--- src/rtl/mul_seq.sv ---
// Iterative signed fixed-point multiplier: radix-2 shift-add on operand magnitudes,
// early exit when the remaining multiplier bits are zero, optional Q rescale and clamp.
module mul_seq #(
  parameter int DWIDTH   = 32,
  parameter int QBITS    = 0,
  parameter bit SATURATE = 1'b1
) (
  input  logic              clock,
  input  logic              reset,
  input  logic              start,
  input  logic [DWIDTH-1:0] multiplicand,
  input  logic [DWIDTH-1:0] multiplier,
  output logic [DWIDTH-1:0] product,
  output logic              overflow,
  output logic              done,
  output logic              busy
);

  localparam int W2 = 2 * DWIDTH;

  localparam logic [0:0] IDLE = 1'b0;
  localparam logic [0:0] MUL  = 1'b1;

  localparam logic [W2-1:0] POS_LIM = {{(DWIDTH+1){1'b0}}, {(DWIDTH-1){1'b1}}};
  localparam logic [W2-1:0] NEG_LIM = {{DWIDTH{1'b0}}, 1'b1, {(DWIDTH-1){1'b0}}};
  localparam logic [DWIDTH-1:0] MOST_POS = {1'b0, {(DWIDTH-1){1'b1}}};
  localparam logic [DWIDTH-1:0] MOST_NEG = {1'b1, {(DWIDTH-1){1'b0}}};

  logic [0:0]        state_q, state_d;
  logic [W2-1:0]     a_sh_q, a_sh_d;
  logic [DWIDTH-1:0] b_sh_q, b_sh_d;
  logic [W2-1:0]     acc_q, acc_d;
  logic              sgn_q, sgn_d;
  logic [DWIDTH-1:0] product_q, product_d;
  logic              overflow_q, overflow_d;
  logic              done_q, done_d;
  logic              busy_q, busy_d;

  // Unsigned reading of the negated most-negative value is exactly 2^(DWIDTH-1).
  logic [DWIDTH-1:0] a_mag, b_mag;
  assign a_mag = multiplicand[DWIDTH-1] ? -multiplicand : multiplicand;
  assign b_mag = multiplier[DWIDTH-1]   ? -multiplier   : multiplier;

  logic [W2-1:0]     res_m;
  logic [W2-1:0]     res_lim;
  logic [DWIDTH-1:0] res_m_lo;
  logic              res_ovf;
  logic [DWIDTH-1:0] res_prod;

  always_comb begin
    res_m    = acc_q >> QBITS;
    res_lim  = sgn_q ? NEG_LIM : POS_LIM;
    res_m_lo = res_m[DWIDTH-1:0];
    res_ovf  = (res_m > res_lim);
    if (SATURATE && res_ovf) begin
      res_prod = sgn_q ? MOST_NEG : MOST_POS;
    end else begin
      res_prod = sgn_q ? -res_m_lo : res_m_lo;
    end
  end

  always_comb begin
    state_d    = state_q;
    a_sh_d     = a_sh_q;
    b_sh_d     = b_sh_q;
    acc_d      = acc_q;
    sgn_d      = sgn_q;
    product_d  = product_q;
    overflow_d = overflow_q;
    done_d     = done_q;
    busy_d     = busy_q;
    case (state_q)
      IDLE: begin
        if (start) begin
          a_sh_d  = {{DWIDTH{1'b0}}, a_mag};
          b_sh_d  = b_mag;
          sgn_d   = multiplicand[DWIDTH-1] ^ multiplier[DWIDTH-1];
          acc_d   = '0;
          done_d  = 1'b0;
          busy_d  = 1'b1;
          state_d = MUL;
        end
      end
      MUL: begin
        if (b_sh_q == '0) begin
          product_d  = res_prod;
          overflow_d = res_ovf;
          done_d     = 1'b1;
          busy_d     = 1'b0;
          state_d    = IDLE;
        end else begin
          if (b_sh_q[0]) begin
            acc_d = acc_q + a_sh_q;
          end
          a_sh_d = a_sh_q << 1;
          b_sh_d = b_sh_q >> 1;
        end
      end
      default: state_d = IDLE;
    endcase
  end

  always_ff @(posedge clock or posedge reset) begin
    if (reset) begin
      state_q    <= IDLE;
      a_sh_q     <= '0;
      b_sh_q     <= '0;
      acc_q      <= '0;
      sgn_q      <= 1'b0;
      product_q  <= '0;
      overflow_q <= 1'b0;
      done_q     <= 1'b0;
      busy_q     <= 1'b0;
    end else begin
      state_q    <= state_d;
      a_sh_q     <= a_sh_d;
      b_sh_q     <= b_sh_d;
      acc_q      <= acc_d;
      sgn_q      <= sgn_d;
      product_q  <= product_d;
      overflow_q <= overflow_d;
      done_q     <= done_d;
      busy_q     <= busy_d;
    end
  end

  assign product  = product_q;
  assign overflow = overflow_q;
  assign done     = done_q;
  assign busy     = busy_q;

endmodule

--- config.mk ---
export PLATFORM = ihp-sg13g2
export DESIGN_NAME = mul_seq
export DESIGN_NICKNAME = d
export VERILOG_FILES = /design/src/rtl/mul_seq.sv
export SDC_FILE = /design/constraint.sdc
export NUM_CORES = 1
export LEC_CHECK = 0
export CAP_MARGIN = 10
export CORE_MARGIN = 35
export CORE_UTILIZATION = 65
export DETAILED_ROUTE_END_ITERATION = 7
export DONT_BUFFER_PORTS = 1
export PLACE_DENSITY = 0.83
export SETUP_SLACK_MARGIN = 0.5
export SYNTH_ARGS = -nofsm -noshare
export SYNTH_HDL_FRONTEND = slang
export SYNTH_SLANG_ARGS = --single-unit
--- constraint.sdc ---
create_clock -name clock -period 8.3 [get_ports clock]
set_clock_uncertainty 0.2 [all_clocks]
set_input_delay 0 -clock clock [delete_from_list [all_inputs] [get_ports clock]]
set_output_delay 0 -clock clock [all_outputs]
set_load 0.01 [all_outputs]
--- ihp-sg13g2_excerpts/config.mk ---
# Some lines of ihp-sg13g2/config.mk
# The design's config.mk overrides what is set with ?=.
export DONT_USE_CELLS += \
sg13g2_lgcp_1 \
sg13g2_sighold \
sg13g2_slgcp_1 \
sg13g2_dfrbp_2
export IO_PLACER_V ?= Metal2
export IO_PLACER_H ?= Metal3
export CORE_MARGIN ?= 17.5
export PLACE_DENSITY ?= 0.65
export MIN_ROUTING_LAYER    ?= Metal2
export MAX_ROUTING_LAYER    ?= Metal5
--- ihp-sg13g2_excerpts/tech.lef ---
# Some lines of ihp-sg13g2/lef/sg13g2_tech.lef
LAYER Metal2
  TYPE ROUTING ;
  DIRECTION VERTICAL ;
  PITCH 0.48 ;
  WIDTH 0.20 ;
END Metal2
LAYER Metal3
  TYPE ROUTING ;
  DIRECTION HORIZONTAL ;
  PITCH 0.42 ;
  WIDTH 0.20 ;
END Metal3
LAYER Metal4
  TYPE ROUTING ;
  DIRECTION VERTICAL ;
  PITCH 0.48 ;
  WIDTH 0.20 ;
END Metal4
LAYER Metal5
  TYPE ROUTING ;
  DIRECTION HORIZONTAL ;
  PITCH 0.42 ;
  WIDTH 0.20 ;
END Metal5
# Some lines of ihp-sg13g2/lef/sg13g2_stdcell.lef
SITE CoreSite
  CLASS CORE ;
  SIZE 0.48 BY 3.78 ;
END CoreSite
--- ihp-sg13g2_excerpts/setRC.tcl ---
# Some lines of ihp-sg13g2/setRC.tcl
# Resistance in kohm and capacitance in pF, per um of wire. Final timing uses extracted values instead.
set_layer_rc -layer Metal2 -resistance 2.53519E-03 -capacitance 1.69121E-04
set_layer_rc -layer Metal3 -resistance 1.54329E-03 -capacitance 1.82832E-04
set_layer_rc -layer Metal4 -resistance 6.31424E-04 -capacitance 1.66454E-04
set_layer_rc -layer Metal5 -resistance 6.84051E-04 -capacitance 8.57431E-05
set_wire_rc -signal -resistance 2.07259E-03 -capacitance 1.73072E-04
set_wire_rc -clock -resistance 2.48603E-03 -capacitance 1.44812E-04
--- ihp-sg13g2_excerpts/cells.lib ---
/* Excerpt of the cell library that the flow read, with its values unchanged. It holds, for a
   selection of cell families, the type with the most total area after synthesis (run 1). It also
   covers part of the worst setup path after synthesis (run 1). Some of that path's arcs have their
   delay table, in full. Further tables are examples, with their first few index points only.
   Everything else is left out. */
/* ihp-sg13g2/lib/sg13g2_stdcell_typ_1p20V_25C.lib */
library (sg13g2_stdcell_typ_1p20V_25C) {
  delay_model : table_lookup;
  capacitive_load_unit (1,pf);
  leakage_power_unit : "1pW";
  time_unit : "1ns";
  voltage_unit : "1V";
  nom_temperature : 25;
  nom_voltage : 1.2;
  operating_conditions (sg13g2_stdcell_typ_1p20V_25C) {
    process : 1;
    temperature : 25;
    voltage : 1.2;
  }
  lu_table_template (TIMING_DELAY_7x7ds1) {
    variable_1 : input_net_transition;
    variable_2 : total_output_net_capacitance;
  }
  power_lut_template (passive_POWER_7x1ds1) {
    variable_1 : input_transition_time;
  }
  cell (sg13g2_buf_1) {
    area : 7.2576;
    cell_leakage_power : 110.317;
    pin (X) {
      direction : "output";
      function : "A";
    }
    pin (A) {
      direction : "input";
      capacitance : 0.00226339;
    }
  }
  cell (sg13g2_dfrbpq_1) {
    area : 48.9888;
    cell_leakage_power : 510.516;
    pin (Q) {
      direction : "output";
      function : "IQ";
    }
    pin (CLK) {
      direction : "input";
      capacitance : 0.00276968;
      internal_power () {
        rise_power (passive_POWER_7x1ds1) {
          index_1 ("0.0186, 0.0966, 0.174");
          values ( \
            "0.0110468, 0.0106605, 0.0106869" \
          );
        }
      }
    }
    pin (D) {
      direction : "input";
      capacitance : 0.00141962;
    }
    pin (RESET_B) {
      direction : "input";
      capacitance : 0.00508666;
    }
    ff (IQ,IQN) {
      clear : "RESET_B'";
      clocked_on : "CLK";
      next_state : "D";
    }
  }
  cell (sg13g2_nand2_1) {
    area : 7.2576;
    cell_leakage_power : 81.2456;
    pin (Y) {
      direction : "output";
      function : "!(A*B)";
    }
    pin (A) {
      direction : "input";
      capacitance : 0.00288593;
    }
    pin (B) {
      direction : "input";
      capacitance : 0.00297812;
    }
  }
  cell (sg13g2_nand2b_2) {
    area : 14.5152;
    pin (Y) {
      direction : "output";
      function : "!(!A_N*B)";
      timing () {
        related_pin : "B";
        timing_sense : negative_unate;
        timing_type : combinational;
        cell_fall (TIMING_DELAY_7x7ds1) {
          index_1 ("0.0186, 0.0966, 0.174, 0.3294, 0.6408, 1.263, 2.5074");
          index_2 ("0.001, 0.0468, 0.078, 0.1296, 0.216, 0.36, 0.6");
          values ( \
            "0.0274965, 0.129096, 0.195818, 0.305778, 0.489816, 0.795967, 1.30659", \
            "0.0485484, 0.170376, 0.237851, 0.348011, 0.532262, 0.838785, 1.34963", \
            "0.0602434, 0.206255, 0.277839, 0.389677, 0.573805, 0.880281, 1.39175", \
            "0.0761152, 0.262702, 0.346226, 0.467526, 0.655995, 0.963397, 1.47363", \
            "0.099079, 0.347005, 0.453088, 0.598841, 0.810331, 1.13004, 1.64208", \
            "0.131598, 0.468002, 0.607383, 0.796731, 1.05601, 1.42521, 1.97253", \
            "0.178514, 0.631787, 0.824381, 1.07649, 1.41881, 1.88333, 2.53376" \
          );
        }
      }
    }
    pin (A_N) {
      direction : "input";
      capacitance : 0.00219968;
    }
    pin (B) {
      direction : "input";
      capacitance : 0.00561566;
    }
  }
  cell (sg13g2_nor3_2) {
    area : 16.3296;
    pin (Y) {
      direction : "output";
      function : "!(A+B+C)";
      timing () {
        related_pin : "C";
        timing_sense : negative_unate;
        timing_type : combinational;
        cell_rise (TIMING_DELAY_7x7ds1) {
          index_1 ("0.0186, 0.0966, 0.174, 0.3294, 0.6408, 1.263, 2.5074");
          index_2 ("0.001, 0.0468, 0.078, 0.1296, 0.216, 0.36, 0.6");
          values ( \
            "0.0462979, 0.253526, 0.390759, 0.617562, 0.997037, 1.62928, 2.68308", \
            "0.0695274, 0.282839, 0.420789, 0.648393, 1.02916, 1.66096, 2.71514", \
            "0.0837911, 0.313448, 0.451341, 0.678827, 1.05892, 1.69223, 2.74592", \
            "0.103388, 0.372808, 0.514885, 0.74282, 1.1224, 1.75539, 2.80949", \
            "0.131708, 0.469908, 0.631673, 0.872589, 1.25616, 1.88833, 2.94145", \
            "0.171893, 0.606864, 0.806901, 1.08925, 1.50625, 2.1514, 3.20189", \
            "0.229713, 0.794729, 1.05377, 1.40776, 1.91268, 2.63493, 3.73142" \
          );
        }
      }
    }
    pin (A) {
      direction : "input";
      capacitance : 0.00575969;
    }
    pin (B) {
      direction : "input";
      capacitance : 0.0057518;
    }
    pin (C) {
      direction : "input";
      capacitance : 0.00557185;
    }
  }
  cell (sg13g2_o21ai_1) {
    area : 9.072;
    cell_leakage_power : 126.64;
    pin (Y) {
      direction : "output";
      function : "!((A1+A2)*B1)";
    }
    pin (A1) {
      direction : "input";
      capacitance : 0.00337155;
    }
    pin (A2) {
      direction : "input";
      capacitance : 0.0033406;
    }
    pin (B1) {
      direction : "input";
      capacitance : 0.00320963;
    }
  }
}
==> Yosys cells after proc, flatten, opt, wreduce, memory -nomap -nowiden <==
Index checks and enable logic that the tools add are counted.
{ "totals": {"output_inout_bits": 35, "regBits": 197, "inputBits": 67, "wordCells": 51} }
{ "op_classes": {"reduce_logical": 6, "n_eq_ne": 4, "bitwise_logic": 2, "order_cmp": 1, "n_addsub": 4, "muxes": 25} }
{ "ops": {"columns": ["operator", "count"], "rows": [
  ["2-to-1 mux 64 bit", 5],
  ["2-to-1 mux 32 bit", 8],
  ["one-hot mux 64 bit (2 select lines)", 2],
  ["negation 32 bit", 3],
  ["adder 64 bit", 1],
  ["> comparator 64 x 32 -> 1 bit", 1],
  ["one-hot mux 32 bit (2 select lines)", 1],
  ["zero test 32 bit", 1],
  ["AND reduction 2 bit", 4],
  ["2-to-1 mux 1 bit", 6],
  ["one-hot mux 1 bit (2 select lines)", 3],
  ["inequality test 2 x 1 -> 1 bit, second input constant", 2],
  ["inequality test 2 bit, second input constant", 2],
  ["AND reduction 3 bit", 1],
  ["inverter 1 bit", 1],
  ["XOR 1 bit", 1]
]} }

==> Longest topological paths before layout <==
Gate-level depths: netlist (run 1).
{ "logic_depth": {"ltp_word": 4, "ltp_mapped": 22} }

==> Least setup slack after synthesis (run 1) <==
OpenSTA, ideal clock, no wires.
{ "synth_timing": {"path_kind": "in2reg", "from": "input port multiplier[1]", "to": "register b_sh_q[30]", "required_ps": 7978, "arrival_time_ps": 2347, "path_slack_ps": 5631, "path_stages": 21, "path_cell_list": "buf_4 -> nor4_2 -> nand4_1 -> nor4_2 -> and4_1 -> buf_4 -> nand4_1 -> or3_1 -> or2_1 -> buf_4 -> or4_1 -> buf_2 -> nor3_2 -> nand2b_2 -> or2_1 -> buf_2 -> or3_1 -> nand2_1 -> xor2_1 -> o21ai_1 -> mux2_1"} }
{ "synth_between": {"elab_chain_len": 4} }
{ "synth_rtl": {"columns": ["item", "line_no", "source"], "rows": [
  ["start: declaration", "12", "input logic [DWIDTH-1:0] multiplier,"],
  ["negation 32 bit", "42", "assign b_mag = multiplier[DWIDTH-1] ? -multiplier : multiplier;"],
  ["2-to-1 mux 32 bit", "42", null],
  ["2-to-1 mux 32 bit", "74", "if (start) begin"],
  ["one-hot mux 32 bit (2 select lines)", "72", "case (state_q)"],
  ["end signal: assignment", "117", "b_sh_q <= b_sh_d;"],
  ["end: declaration", "31", "logic [DWIDTH-1:0] b_sh_q, b_sh_d;"]
]} }
No other way between the ends. The select of a mux whose other input is x is not followed.
A chain may end at the register's enable or synchronous reset.

==> Final worst setup path (run 1) <==
{ "layout_timing": {"from": "input port multiplier[0]", "to": "register b_sh_q[29]"} }
Same word-level chain as after synthesis.

==> Use of the excerpt's cells after synthesis (run 1) <==
{ "synth_cell_usage": {"columns": ["cell_type", "count", "area_um2"], "rows": [
  ["dfrbpq_1", 197, 9650.8],
  ["o21ai_1", 302, 2739.7],
  ["nand2_1", 211, 1531.4],
  ["buf_1", 205, 1487.8],
  ["nor3_2", 3, 49.0],
  ["nand2b_2", 2, 29.0],
  ["other types (28)", 1000, 10053.5],
  ["all cells", 1920, 25541.2]
]} }

==> Slew, load and delay along the worst setup path after synthesis (run 1) <==
OpenSTA, ideal clock, no wires.
{ "synth_launch": {"path_kind": "in2reg", "input_arrival_ns": 0.0000} }
{ "synth_path_arcs": {"columns": ["cell_type", "arc", "edges", "in_slew_ns", "fanout", "output_load_pF", "cell_delay_ns", "out_arrival_ns"], "rows": [
  ["buf_4", "A->X", "fall->fall", 0.0000, 4, 0.0178, 0.0652, 0.0652],
  ["nor4_2", "A->Y", "fall->rise", 0.0280, 3, 0.0087, 0.1605, 0.2257],
  ["nand4_1", "D->Y", "rise->fall", 0.1345, 3, 0.0101, 0.1920, 0.4177],
  ["nor4_2", "D->Y", "fall->rise", 0.1497, 4, 0.0117, 0.1658, 0.5835],
  ["and4_1", "C->X", "rise->rise", 0.1718, 1, 0.0039, 0.1957, 0.7792],
  ["buf_4", "A->X", "rise->rise", 0.0439, 4, 0.0114, 0.0929, 0.8721],
  ["nand4_1", "C->Y", "rise->fall", 0.0300, 3, 0.0083, 0.1413, 1.0134],
  ["or3_1", "C->X", "fall->fall", 0.1291, 2, 0.0051, 0.1649, 1.1783],
  ["or2_1", "B->X", "fall->fall", 0.0420, 1, 0.0036, 0.1030, 1.2813],
  ["buf_4", "A->X", "fall->fall", 0.0300, 4, 0.0111, 0.0749, 1.3562],
  ["or4_1", "D->X", "fall->fall", 0.0242, 1, 0.0026, 0.1487, 1.5049],
  ["buf_2", "A->X", "fall->fall", 0.0407, 3, 0.0114, 0.0854, 1.5903],
  ["nor3_2", "C->Y", "fall->rise", 0.0315, 2, 0.0080, 0.0819, 1.6721],
  ["nand2b_2", "B->Y", "rise->fall", 0.0875, 2, 0.0051, 0.0568, 1.7290],
  ["or2_1", "B->X", "fall->fall", 0.0408, 1, 0.0026, 0.0997, 1.8286],
  ["buf_2", "A->X", "fall->fall", 0.0272, 3, 0.0083, 0.0749, 1.9035],
  ["or3_1", "C->X", "fall->fall", 0.0266, 2, 0.0056, 0.1310, 2.0345],
  ["nand2_1", "B->Y", "fall->rise", 0.0421, 1, 0.0052, 0.0472, 2.0817],
  ["xor2_1", "B->X", "rise->rise", 0.0394, 1, 0.0035, 0.0978, 2.1795],
  ["o21ai_1", "A2->Y", "rise->fall", 0.0574, 1, 0.0028, 0.0591, 2.2386],
  ["mux2_1", "A1->X", "fall->fall", 0.0429, 1, 0.0014, 0.1083, 2.3469]
]} }
{ "synth_capture": {"arrival_time_ns": 2.3469, "required_ns": 7.9782, "path_slack_ns": 5.6313} }

==> metrics.txt, run 1 <==
# TYPE chip_impl_metric gauge
chip_impl_info{name="result_of_the_run",value="finished, violations left"} 1
chip_impl_info{name="violated_checks",value="max-fanout violations"} 1
chip_impl_metric{name="vdd.ir_drop.worst",unit="mV"} 3.78
chip_impl_metric{name="route.antenna.remaining_nets",unit=""} 0
chip_impl_info{name="setup.worst_path.class",value="in2reg"} 1
chip_impl_metric{name="die_area",unit="um^2"} 72000
chip_impl_metric{name="period_minus_slack",unit="ns"} 3.85
chip_impl_metric{name="finalNetCount",unit=""} 2074
chip_impl_metric{name="syn-instance-count",unit=""} 1920
chip_impl_metric{name="postCtsHoldBufs",unit=""} 127
chip_impl_metric{name="drc",unit=""} 0
chip_impl_info{name="hold_path.class",value="in2reg"} 1
chip_impl_metric{name="totalNegativeSetupSlack",unit="ns"} 0
chip_impl_metric{name="fin_crit_sh",unit="%"} 46.4
chip_impl_metric{name="area_growth",unit="%"} 10.9
chip_impl_metric{name="drive_above_1_share",unit="%"} 3.08
chip_impl_metric{name="detail_route.vias_per_cell",unit=""} 7.11
chip_impl_metric{name="grt.overflow.total",unit=""} 0
chip_impl_metric{name="post-cts-setup-buffers",unit=""} 0
chip_impl_metric{name="syn_nets",unit=""} 1987
chip_impl_metric{name="power_per_cell_area",unit="nW/um^2"} 149
chip_impl_metric{name="timing.critical_path.fanout_max",unit=""} 5
chip_impl_metric{name="worstPathRequired",unit="ns"} 8.35
chip_impl_metric{name="place.port_buffers",unit=""} 0
chip_impl_metric{name="cts-resized-gates",unit=""} 0
chip_impl_metric{name="initial_utilization",unit="%"} 67.0
chip_impl_info{name="grt_setup_unrepaired",value="no"} 1
chip_impl_metric{name="worst-r2r-setup-slack",unit="ns"} 4.79
chip_impl_metric{name="detail_route.first_pass.iterations",unit=""} 5
chip_impl_metric{name="num_antenna_cells",unit=""} 0
chip_impl_metric{name="final_cells",unit=""} 2010
chip_impl_metric{name="synth_sequential_area_ratio",unit="%"} 37.8
chip_impl_metric{name="synthesized_cell_area",unit="um^2"} 25500
chip_impl_metric{name="fp.dieW",unit="um"} 268
chip_impl_metric{name="post-place-cells",unit=""} 1823
chip_impl_info{name="gr-max-usage-layer",value="Metal2"} 1
chip_impl_metric{name="grt_use_metal4",unit="%"} 1.08
chip_impl_metric{name="count_of_maximum_capacitance_violations",unit=""} 0
chip_impl_metric{name="sequential_cell_area",unit="um^2"} 9650
chip_impl_metric{name="post_synth_and_or_nand_nor_area_fraction",unit="%"} 20.9
chip_impl_metric{name="synth-compound-area-share",unit="%"} 20.8
chip_impl_metric{name="groute.layer.metal2.usage",unit="%"} 27.5
chip_impl_info{name="crit_path_start_kind",value="input port"} 1
chip_impl_metric{name="grt_use_metal3",unit="%"} 14.8
chip_impl_metric{name="netlist.area_leader.share",unit="%"} 37.8
chip_impl_info{name="clock-root-buffer",value="buf_8"} 1
chip_impl_metric{name="core_utilization_of_the_finished_layout",unit="%"} 74.3
chip_impl_metric{name="crit_arrival",unit="ns"} 3.90
chip_impl_metric{name="tap-cell-count",unit=""} 0
chip_impl_info{name="worstReg2RegStart",value="acc_q[2]$_DFFE_PP0P_"} 1
chip_impl_metric{name="finalSetupViolations",unit=""} 0
chip_impl_metric{name="wirelength_metal2",unit="mm"} 29.5
chip_impl_metric{name="transition_time_at_the_pin_with_the_least_slew_margin",unit="ns"} 0.554
chip_impl_info{name="yosysTopAreaCell",value="dfrbpq_1"} 1
chip_impl_metric{name="rows",unit=""} 51
chip_impl_metric{name="global_route.usage.total",unit="%"} 10.5
chip_impl_metric{name="hold_viol",unit=""} 0
chip_impl_metric{name="multi_input_area",unit="um^2"} 13300
chip_impl_info{name="synth_comb_area_leader",value="simple AND/OR/NAND/NOR gates"} 1
chip_impl_metric{name="clock_tree.buffer_depth",unit=""} 3
chip_impl_metric{name="boundaryPins",unit=""} 102
chip_impl_metric{name="routed-wl-metal4",unit="mm"} 6.23
chip_impl_metric{name="fillerInstances",unit=""} 1548
chip_impl_info{name="crit_reg_reg_endpoint",value="acc_q[63]$_DFFE_PP0P_"} 1
chip_impl_metric{name="clock_sinks",unit=""} 197
chip_impl_info{name="timing.critical_path.to_type",value="register"} 1
chip_impl_metric{name="routed_wire_length_per_instance",unit="um"} 29.7
chip_impl_metric{name="clock_latency_at_the_later_pin_of_the_worst_skew_pair",unit="ns"} 0.38
chip_impl_metric{name="worst_slew_margin_rel",unit="%"} 77.9
chip_impl_metric{name="synth_seq_cells",unit=""} 197
chip_impl_metric{name="inserted_clock_buffers",unit=""} 49
chip_impl_metric{name="detail_route.wirelength",unit="mm"} 59.6
chip_impl_metric{name="die_h",unit="um"} 268
chip_impl_metric{name="core_region_area",unit="um^2"} 38100
chip_impl_metric{name="avgSynthCellArea",unit="um^2"} 13.3
chip_impl_metric{name="initial_antenna_violation_count",unit=""} 0
chip_impl_metric{name="grt_first_pass_wirelength",unit="mm"} 91.3
chip_impl_metric{name="grt_max_degree",unit=""} 29
chip_impl_metric{name="fmax",unit="GHz"} 0.260
chip_impl_metric{name="vias",unit=""} 14300
chip_impl_metric{name="ctsHtreeMaxLevel",unit=""} 5
chip_impl_info{name="top_cells_by_area_in_the_synthesized_netlist",value="dfrbpq_1, o21ai_1, nand2_1"} 1
chip_impl_metric{name="drv_fanout",unit=""} 1
chip_impl_metric{name="slew_viol_final",unit=""} 0
chip_impl_metric{name="gp_routability_congestion",unit=""} 0.539
chip_impl_info{name="tritoncts",value="built"} 1
chip_impl_metric{name="detailedRoute.firstIterationViolations",unit=""} 1292
chip_impl_metric{name="cts.reportedPaths.clkPinSlew",unit="ns"} 0.03
chip_impl_metric{name="multiplexer_area_fraction_after_synthesis",unit="%"} 0.355
chip_impl_info{name="crit_path_end",value="b_sh_q[29]$_DFFE_PP0P_"} 1
chip_impl_info{name="crit_start",value="multiplier[0]"} 1
chip_impl_metric{name="timing.reg2reg.worst_path_depth",unit=""} 16
chip_impl_metric{name="yosys.area_share.xor_xnor",unit="%"} 9.89
chip_impl_metric{name="cellLeakagePower",unit="nW"} 831
chip_impl_metric{name="grt_pass1_vias",unit=""} 13100
chip_impl_metric{name="dpl.hpwl",unit="mm"} 38.6
chip_impl_metric{name="synth.lib_cells_used.distinct",unit=""} 34
chip_impl_metric{name="routed_wire_length_on_metal3",unit="mm"} 23.8
chip_impl_metric{name="yosys_warnings",unit=""} 1
cell families after synthesis:
logic type / after synthesis
AOI/OAI and AO/OA: 546
xor gates and xnor gates: 174
buffers and inverters: 375
DFF: 197
muxes: 5
and+or+nand+nor: 623
registers in the layout (all words and copies together), names as in the netlist:
name and count:
acc_q 64, sgn_q 1, done 1, a_sh_q 64, busy 1, overflow 1
b_sh_q 32, state_q 1, product 32
worst min path at each step:
| stage | start | end | slack, ns | cells past startpoint |
|---|---|---|---|---|
| 6_report | start | acc_q[0]$_DFFE_PP0P_ | 0.07 | 4 |
| 5_1_grt | start | acc_q[0]$_DFFE_PP0P_ | 0.07 | 4 |
| 4_1_cts | start | acc_q[0]$_DFFE_PP0P_ | 0.03 | 4 |
| 3_5_place_dp | multiplicand[0] | a_sh_q[0]$_DFFE_PP0P_ | -0.04 | 2 |
| 3_3_place_gp | multiplicand[0] | a_sh_q[0]$_DFFE_PP0P_ | -0.05 | 2 |
| 2_1_floorplan | multiplicand[0] | a_sh_q[0]$_DFFE_PP0P_ | -0.06 | 2 |
area by class of cell:
class / count / area share [%]
Sequential cell: 197 / 34.1
Clock buffer: 49 / 5.31
Timing Repair Buffer: 276 / 11.1
Clock inverter: 5 / 0.0960
Inverter: 135 / 2.60
Multi-Input combinational cell: 1348 / 46.8
metal layers:
metal	part of all wire [%]	up-vias
Metal1	-	6658
Metal2	49	6646
Metal3	40	975
Metal4	10	17
Metal5	0.18	-
power by group:
group	switching, mW	internal, mW
combinational	0.745	0.535
clock	0.297	0.574
sequential	0.313	1.76
total	1.36	2.87
cells in the mapped netlist:
| library cell | number |
|---|---|
| buf_8 | 1 |
| xor2_1 | 81 |
| nor2b_1 | 23 |
| buf_1 | 205 |
| nor4_1 | 26 |
| buf_4 | 13 |
| nor3_2 | 3 |
| a21oi_2 | 3 |
| and3_1 | 7 |
| nor2_1 | 140 |
| a221oi_1 | 18 |
| nand4_1 | 10 |
| nand3_1 | 18 |
| nand2b_1 | 24 |
| inv_2 | 1 |
| or3_1 | 25 |
| nand2b_2 | 2 |
| nor4_2 | 4 |
| xnor2_1 | 93 |
| or4_1 | 3 |
| inv_1 | 134 |
| buf_2 | 21 |
| dfrbpq_1 | 197 |
| and4_1 | 4 |
| and2_1 | 42 |
| o21ai_1 | 302 |
| a21o_1 | 40 |
| a22oi_1 | 51 |
| nand2_1 | 211 |
| mux2_1 | 5 |
| nand3b_1 | 7 |
| or2_1 | 38 |
| a21oi_1 | 132 |
| nor3_1 | 36 |
stage by stage:
stage	instance area, um^2	power, mW	hold slack [ns]	setup WS [ns]
4_1_cts	28300	4.16	0.0311	4.85
6_report	28300	4.23	0.0706	4.45
3_3_place_gp	24700	3.16	-0.0528	4.94
3_5_place_dp	24700	3.23	-0.0389	4.84
2_1_floorplan	25500	2.99	-0.0590	4.55
5_1_grt	28300	4.43	0.0658	4.36
worst max-delay path, stage by stage:
cell           delay (ns)
dlygate4sd3_1        0.48
nor4_2               0.29
nand4_1              0.27
nor4_2               0.22
and4_1               0.28
nand4_1              0.21
or3_1                0.21
or2_1                0.16
or4_1                0.22
nor3_2               0.12
nand2b_2             0.07
or2_1                0.15
o21ai_1              0.15
xor2_1               0.12
dlygate4sd3_1        0.43
o21ai_1              0.12
dlygate4sd3_1        0.41
layout by cell type (no fill, tap or decap), drive strengths merged, types with 39 or more instances in the layout:
cell         instances
a22oi               51
dlygate4sd3        127
and2                42
o21ai              302
nor3                39
buf                198
dfrbpq             197
xor2                81
nor2               140
xnor2               93
a21o                40
a21oi              135
nand2              211
inv                140
Note: power is estimated with default switching activity, not from simulation.
==> inputs of run 2 (changes only) <==
--- a/config.mk
+++ b/config.mk
@@ -7,10 +7,10 @@
 export LEC_CHECK = 0
 export CAP_MARGIN = 10
 export CORE_MARGIN = 35
-export CORE_UTILIZATION = 65
+export CORE_UTILIZATION = 64
 export DETAILED_ROUTE_END_ITERATION = 7
 export DONT_BUFFER_PORTS = 1
-export PLACE_DENSITY = 0.83
+export PLACE_DENSITY = 0.82
 export SETUP_SLACK_MARGIN = 0.5
 export SYNTH_ARGS = -nofsm -noshare
 export SYNTH_HDL_FRONTEND = slang
==> constraint.sdc (replaced) <==
create_clock -name clock -period 3.75 [get_ports clock]
set_clock_uncertainty 0.2 [all_clocks]
set_input_delay 0 -clock clock [delete_from_list [all_inputs] [get_ports clock]]
set_output_delay 0 -clock clock [all_outputs]
set_load 0.01 [all_outputs]
==> run 2 against run 1 <==
Routed wire length increased by 1.2%. Largest cell class unchanged. Combinational power increased by 120%. Critical endpoint is now b_sh_q[28]$_DFFE_PP0P_. Core utilization decreased by 1.4 points. Critical path depth increased by 2. Die area increased by 1.2%. Clock power increased by 120%. Global-route usage decreased by 0.55 points. Final cell count increased by 1.8%. The flow still finishes with violations (max-fanout violations). Register-to-register slack got worse by 4.1 ns. First-iteration DRC count increased by 4.3%. Worst setup slack got worse by 4.0 ns.
==> metrics.txt, run 2 (synthesis results as in run 1) <==
# TYPE chip_impl_metric gauge
chip_impl_info{name="crit_path_start_kind",value="input port"} 1
chip_impl_metric{name="period_minus_slack",unit="ns"} 3.33
chip_impl_metric{name="hold_slack",unit="ns"} 0.0616
chip_impl_metric{name="place.port_buffers",unit=""} 0
chip_impl_metric{name="num_antenna_cells",unit=""} 0
chip_impl_metric{name="detail_route.wirelength",unit="mm"} 60.4
chip_impl_metric{name="ctsHtreeMaxLevel",unit=""} 5
chip_impl_metric{name="area_growth",unit="%"} 12.0
chip_impl_info{name="crit_path_top_delay_cell",value="dlygate4sd3_1"} 1
chip_impl_metric{name="grt_first_pass_wirelength",unit="mm"} 88.0
chip_impl_metric{name="initial_utilization",unit="%"} 65.1
chip_impl_metric{name="cts.reportedPaths.clkPinSlew",unit="ns"} 0.03
chip_impl_metric{name="die_h",unit="um"} 270
chip_impl_metric{name="worst_slew_margin_rel",unit="%"} 79.6
chip_impl_metric{name="fmax",unit="GHz"} 0.300
chip_impl_metric{name="finalSetupViolations",unit=""} 0
chip_impl_info{name="tritoncts",value="built"} 1
chip_impl_metric{name="fp.dieW",unit="um"} 270
chip_impl_metric{name="cp_num_buf_inv",unit=""} 3
chip_impl_metric{name="groute.layer.metal2.usage",unit="%"} 26.7
chip_impl_metric{name="vdd.ir_drop.worst",unit="mV"} 6.71
chip_impl_info{name="hold_path.class",value="in2reg"} 1
chip_impl_info{name="timing.critical_path.to_type",value="register"} 1
chip_impl_metric{name="crit_arrival",unit="ns"} 3.37
chip_impl_metric{name="rows",unit=""} 52
chip_impl_metric{name="core_region_area",unit="um^2"} 39200
chip_impl_info{name="clock-root-buffer",value="buf_8"} 1
chip_impl_metric{name="global_route.usage.total",unit="%"} 9.94
chip_impl_metric{name="vias",unit=""} 14300
chip_impl_metric{name="slew_viol_final",unit=""} 0
chip_impl_metric{name="fin_crit_sh",unit="%"} 88.8
chip_impl_metric{name="gp_routability_congestion",unit=""} 0.525
chip_impl_metric{name="detail_route.vias_per_cell",unit=""} 7.00
chip_impl_info{name="hold_start",value="multiplicand[31]"} 1
chip_impl_metric{name="hold_viol",unit=""} 0
chip_impl_info{name="result_of_the_run",value="finished, violations left"} 1
chip_impl_metric{name="grt.overflow.total",unit=""} 0
chip_impl_metric{name="cellLeakagePower",unit="nW"} 886
chip_impl_metric{name="post-place-ws",unit="ns"} 0.304
chip_impl_info{name="violated_checks",value="max-fanout violations"} 1
chip_impl_metric{name="finalNetCount",unit=""} 2111
chip_impl_info{name="critical_path.cell_chain",value="dlygate4sd3_1 > nor4_2 > nand4_1 > buf_2 > nor4_2 > and4_2 > nand4_1 > or3_1 > or2_1 > or4_1 > nor3_2 > nand2b_2 > or2_1 > nand2_1 > xor2_1 > dlygate4sd3_1 > nor2_1 > a21oi_1 > o21ai_1"} 1
chip_impl_info{name="grt_setup_unrepaired",value="yes"} 1
chip_impl_metric{name="drive_above_1_share",unit="%"} 3.71
chip_impl_metric{name="drv_fanout",unit=""} 1
chip_impl_metric{name="drc",unit=""} 0
chip_impl_metric{name="clock_sinks",unit=""} 197
chip_impl_info{name="worstReg2RegStart",value="a_sh_q[0]$_DFFE_PP0P_"} 1
chip_impl_metric{name="inserted_clock_buffers",unit=""} 49
chip_impl_metric{name="detail_route.first_pass.iterations",unit=""} 5
chip_impl_info{name="gr-max-usage-layer",value="Metal2"} 1
chip_impl_info{name="biggestRegsByFlops",value="a_sh_q (64), acc_q (64)"} 1
chip_impl_metric{name="die_area",unit="um^2"} 72800
chip_impl_metric{name="grt_pass1_vias",unit=""} 12700
chip_impl_metric{name="initial_antenna_violation_count",unit=""} 0
chip_impl_metric{name="finalWorstSetupSlack",unit="ns"} 0.420
chip_impl_metric{name="transition_time_at_the_pin_with_the_least_slew_margin",unit="ns"} 0.511
chip_impl_metric{name="timing.critical_path.fanout_max",unit=""} 4
chip_impl_metric{name="detailedRoute.firstIterationViolations",unit=""} 1348
chip_impl_metric{name="tap-cell-count",unit=""} 0
chip_impl_metric{name="boundaryPins",unit=""} 102
chip_impl_info{name="final_cell_mix",value="o21ai_1, nand2_1, dfrbpq_1, buf_1, nor2_1"} 1
chip_impl_metric{name="clock_latency_at_the_later_pin_of_the_worst_skew_pair",unit="ns"} 0.37
chip_impl_metric{name="routed_wire_length_per_instance",unit="um"} 29.5
chip_impl_metric{name="power_per_cell_area",unit="nW/um^2"} 327
chip_impl_metric{name="worst_path_largest_cell_delay",unit="ns"} 0.43
chip_impl_info{name="setup.worst_path.class",value="in2reg"} 1
chip_impl_info{name="cpLargestDelayFamily",value="simple AND/OR/NAND/NOR gates"} 1
chip_impl_metric{name="grt_max_degree",unit=""} 29
chip_impl_metric{name="worstPathRequired",unit="ns"} 3.79
chip_impl_info{name="crit_start",value="multiplier[1]"} 1
chip_impl_metric{name="clock_tree.buffer_depth",unit=""} 3
chip_impl_metric{name="grt_use_metal3",unit="%"} 13.7
chip_impl_metric{name="totalNegativeSetupSlack",unit="ns"} 0
chip_impl_metric{name="route.antenna.remaining_nets",unit=""} 0
chip_impl_info{name="most_frequent_standard_cell_in_the_layout_excluding_fill_and_tap_cells",value="o21ai_1"} 1
chip_impl_metric{name="count_of_maximum_capacitance_violations",unit=""} 0
chip_impl_metric{name="grt_use_metal4",unit="%"} 0.803
chip_impl_metric{name="dpl.hpwl",unit="mm"} 38.7
## run 2: timing repair
item | in CTS | in global routing
hold endpoints to repair | 91 | 0
gates resized for setup | 0 | 10
setup buffers | 4 | 34
hold buffers | 120 | 0
setup endpoints to repair | 16 | 58
pin swaps | 3 | 15
## run 2: cell type report
class                           count  area, um^2
Timing Repair Buffer              313        3370
Sequential cell                   197        9650
Clock buffer                       49        1500
Inverter                          135         738
Clock inverter                      5        27.2
Multi-Input combinational cell   1348       13300
Fill cell                        1644       10600
## run 2: per-stage QoR
stage | instances | utilization [%] | power (mW) | area (um^2)
floorplan | 1920 | - | 6.59 | 25500
global placement | 1830 | 63.0 | 7.03 | 24700
detailed placement | 1831 | 63.1 | 7.15 | 24800
CTS | 2009 | 72.0 | 9.22 | 28300
global route | 2047 | 72.9 | 9.83 | 28600
finish | 2047 | 72.9 | 9.37 | 28600
## run 2: worst paths after layout
kind                       slack [ns]  cells past startpoint                     end
setup / recovery                 0.42                     19  b_sh_q[28]$_DFFE_PP0P_
hold / removal                   0.06                      4  a_sh_q[27]$_DFFE_PP0P_
setup reg to reg                 0.66                     28    acc_q[8]$_DFFE_PP0P_
hold reg to reg                  0.10                      2  b_sh_q[24]$_DFFE_PP0P_
max in group asynchronous        2.26                      6   acc_q[40]$_DFFE_PP0P_
min in group asynchronous        0.07                      2  a_sh_q[59]$_DFFE_PP0P_
## run 2: layer usage
layer	wire [um]	part of all wire (%)	vias up
Metal5	74	0.12	-
Metal4	7150	12	25
Metal3	23000	38	1018
Metal2	30200	50	6575
Metal1	-	-	6719
## run 2: report_power, final
part	internal, mW	switching (mW)	total [mW]
combinational	1.19	1.64	2.83
sequential	3.90	0.692	4.59
clock	1.27	0.675	1.95
total	6.36	3.01	9.37
## run 2: worst reg2reg max path: cells and delay by family (launching register included)
| family | cells | stage delay, ns |
|---|---|---|
| AO/OA/AOI/OAI | 9 | 1.07 |
| XOR/XNOR | 1 | 0.12 |
| buffers and inverters | 12 | 0.88 |
| flip-flops | 1 | 0.24 |
| AND/OR/NAND/NOR | 6 | 0.45 |
==> inputs of run 3 (changes only) <==
==> constraint.sdc (replaced) <==
create_clock -name clock -period 3.75 [get_ports clock]
set_clock_uncertainty 0.2 [all_clocks]
set_input_delay 0.5625 -clock clock [delete_from_list [all_inputs] [get_ports clock]]
set_output_delay 0.5625 -clock clock [all_outputs]
set_load 0.01 [all_outputs]
==> run 3 against run 2 <==
The flow still finishes with violations (max-fanout violations). Sequential share of layout area grew 2.7 points. Non-clock buffer count is 145 lower. First-iteration DRC count decreased by 35%. Global-route usage fell by 1.1 points. Core utilization decreased by 5.5 points. Final cell count shrank 7.1%. Clock-buffer cell count unchanged. Clock power about the same. Flip-flop and latch count unchanged. Sequential power is essentially flat. Via count down 12%. Combinational power decreased by 7.4%.
==> metrics.txt, run 3 (synthesis results as in run 1) <==
# TYPE chip_impl_metric gauge
chip_impl_info{name="result_of_the_run",value="finished, violations left"} 1
chip_impl_info{name="clock-root-buffer",value="buf_8"} 1
chip_impl_info{name="grt_setup_unrepaired",value="no"} 1
chip_impl_info{name="timing.critical_path.to_type",value="register"} 1
chip_impl_metric{name="drc",unit=""} 0
chip_impl_metric{name="grt_pass1_vias",unit=""} 11800
chip_impl_metric{name="worst_slew_margin_rel",unit="%"} 74.2
chip_impl_info{name="tritoncts",value="built"} 1
chip_impl_metric{name="postCtsHoldBufs",unit=""} 0
chip_impl_metric{name="hold_viol",unit=""} 0
chip_impl_metric{name="num_antenna_cells",unit=""} 0
chip_impl_metric{name="ctsHtreeMaxLevel",unit=""} 5
chip_impl_metric{name="detail_route.wirelength",unit="mm"} 50.0
chip_impl_metric{name="finalNetCount",unit=""} 1966
chip_impl_metric{name="count_of_maximum_capacitance_violations",unit=""} 0
chip_impl_metric{name="boundaryPins",unit=""} 102
chip_impl_metric{name="cellLeakagePower",unit="nW"} 939
chip_impl_metric{name="crit_arrival",unit="ns"} 3.07
chip_impl_metric{name="clock_tree.buffer_depth",unit=""} 3
chip_impl_metric{name="die_area",unit="um^2"} 72800
chip_impl_metric{name="grt_first_pass_wirelength",unit="mm"} 78.4
chip_impl_metric{name="area_growth",unit="%"} 3.54
chip_impl_metric{name="detail_route.vias_per_cell",unit=""} 6.66
chip_impl_metric{name="initial_utilization",unit="%"} 65.1
chip_impl_info{name="setup.worst_path.class",value="reg2reg"} 1
chip_impl_info{name="crit_path_top_delay_cell",value="dfrbpq_1"} 1
chip_impl_metric{name="core_region_area",unit="um^2"} 39200
chip_impl_metric{name="gp_routability_congestion",unit=""} 0.527
chip_impl_metric{name="routed_wire_length_per_instance",unit="um"} 26.3
chip_impl_metric{name="tap-cell-count",unit=""} 0
chip_impl_metric{name="die_h",unit="um"} 270
chip_impl_metric{name="worstPathRequired",unit="ns"} 3.81
chip_impl_metric{name="finalSetupViolations",unit=""} 0
chip_impl_metric{name="timing.critical_path.fanout_max",unit=""} 6
chip_impl_metric{name="vias",unit=""} 12700
chip_impl_info{name="biggestRegsByFlops",value="a_sh_q (64), acc_q (64)"} 1
chip_impl_metric{name="drv_fanout",unit=""} 1
chip_impl_metric{name="fillerInstances",unit=""} 1953
chip_impl_metric{name="cts.reportedPaths.clkPinSlew",unit="ns"} 0.03
chip_impl_metric{name="inserted_clock_buffers",unit=""} 49
chip_impl_metric{name="period_minus_slack",unit="ns"} 3.01
chip_impl_metric{name="rows",unit=""} 52
chip_impl_metric{name="dpl.hpwl",unit="mm"} 39.0
chip_impl_metric{name="detailedRoute.firstIterationViolations",unit=""} 871
chip_impl_info{name="violated_checks",value="max-fanout violations"} 1
chip_impl_metric{name="grt.overflow.total",unit=""} 0
chip_impl_info{name="final_cell_mix",value="o21ai_1, nand2_1, dfrbpq_1, buf_1, nor2_1"} 1
chip_impl_metric{name="grt_max_degree",unit=""} 29
chip_impl_metric{name="detail_route.first_pass.iterations",unit=""} 5
chip_impl_metric{name="clock_latency_at_the_later_pin_of_the_worst_skew_pair",unit="ns"} 0.38
chip_impl_info{name="cpLargestDelayFamily",value="compound AO/OA/AOI/OAI gates"} 1
chip_impl_info{name="critical_path.cell_chain",value="nand2_1 > o21ai_1 > a221oi_1 > a221oi_1 > buf_2 > buf_1 > a21o_1 > nand2_1 > a221oi_1 > nor3_1 > o21ai_1 > buf_1 > nand2_1 > nand3_1 > a21oi_2 > a21oi_1 > xor2_1 > o21ai_1 > a21o_1"} 1
chip_impl_info{name="most_frequent_standard_cell_in_the_layout_excluding_fill_and_tap_cells",value="o21ai_1"} 1
chip_impl_metric{name="vdd.ir_drop.worst",unit="mV"} 6.74
chip_impl_metric{name="place.port_buffers",unit=""} 0
chip_impl_metric{name="transition_time_at_the_pin_with_the_least_slew_margin",unit="ns"} 0.646
chip_impl_metric{name="fp.dieW",unit="um"} 270
chip_impl_metric{name="global_route.usage.total",unit="%"} 8.82
chip_impl_metric{name="drive_above_1_share",unit="%"} 3.79
chip_impl_metric{name="cp_num_buf_inv",unit=""} 3
chip_impl_metric{name="totalNegativeSetupSlack",unit="ns"} 0
chip_impl_metric{name="slew_viol_final",unit=""} 0
chip_impl_metric{name="fmax",unit="GHz"} 0.332
chip_impl_metric{name="clock_sinks",unit=""} 197
chip_impl_metric{name="fin_crit_sh",unit="%"} 80.3
chip_impl_metric{name="finalWorstSetupSlack",unit="ns"} 0.738
chip_impl_metric{name="worst_path_largest_cell_delay",unit="ns"} 0.25
chip_impl_metric{name="route.antenna.remaining_nets",unit=""} 0
chip_impl_info{name="crit_path_start_kind",value="register"} 1
chip_impl_metric{name="initial_antenna_violation_count",unit=""} 0
chip_impl_metric{name="hold_slack",unit="ns"} 0.0965
chip_impl_metric{name="post-place-ws",unit="ns"} 0.465
chip_impl_metric{name="power_per_cell_area",unit="nW/um^2"} 344
chip_impl_info{name="hold_path.class",value="reg2reg"} 1
[run 3: changes by cell type in the layout (fill, tap and decap cells not counted), sizes merged]
cell	change
dlygate4sd3	-119
buf	-25
dlygate4sd2	-1
[run 3: cell type report]
cell class / instances / area [um^2] / area share (%)
Inverter: 135 / 738 / 2.79
Clock buffer: 49 / 1500 / 5.69
Multi-Input combinational cell: 1348 / 13300 / 50.2
Sequential cell: 197 / 9650 / 36.5
Clock inverter: 5 / 27.2 / 0.103
Timing Repair Buffer: 168 / 1240 / 4.69
[run 3: power by group]
group | internal (mW) | switching (mW) | total (mW)
combinational | 1.09 | 1.54 | 2.62
sequential | 3.90 | 0.663 | 4.56
clock | 1.27 | 0.649 | 1.92
total | 6.26 | 2.85 | 9.11
[run 3: path summary, 6_finish.rpt]
check	startpoint	end	slack, ns	depth (start not counted)
hold / removal	b_sh_q[1]$_DFFE_PP0P_	b_sh_q[1]$_DFFE_PP0P_	0.1	2
setup / recovery	a_sh_q[0]$_DFFE_PP0P_	acc_q[20]$_DFFE_PP0P_	0.74	19
min in group asynchronous	reset	a_sh_q[27]$_DFFE_PP0P_	0.37	2
hold reg to reg	b_sh_q[1]$_DFFE_PP0P_	b_sh_q[1]$_DFFE_PP0P_	0.1	2
setup reg to reg	a_sh_q[0]$_DFFE_PP0P_	acc_q[20]$_DFFE_PP0P_	0.74	19
max in group asynchronous	reset	product[4]$_DFFE_PP0P_	2.13	5
[run 3: repair_timing]
| item | 4_1_cts | 5_1_grt |
|---|---|---|
| hold endpoints to repair | 0 | 0 |
| gates resized for setup | 0 | 3 |
| pin swaps | 1 | 10 |
| endpoints found under the setup margin | 3 | 35 |
| setup buffers | 1 | 15 |
[run 3: through the flow]
stage	total power [mW]	instance area (um^2)	instances	util [%]
2_1_floorplan	6.59	25500	1920	-
3_3_place_gp	7.03	24800	1831	63.1
3_5_place_dp	7.16	24800	1832	63.1
4_1_cts	9.09	26300	1887	67.0
5_1_grt	9.61	26400	1902	67.4
6_report	9.11	26400	1902	67.4
[run 3: metal layers]
layer | track usage (%) | vias to the layer above | routed length, um
Metal1 | - | 6438 | -
Metal2 | 23.0 | 5775 | 26800
Metal3 | 13.1 | 453 | 20600
Metal4 | 0.279 | 6 | 2580
Metal5 | 0 | - | 11
[run 3: worst min-delay path: stages, from the launching register on]
cell	delay [ns]
dfrbpq_1	0.19
nand2_1	0.04
o21ai_1	0.04
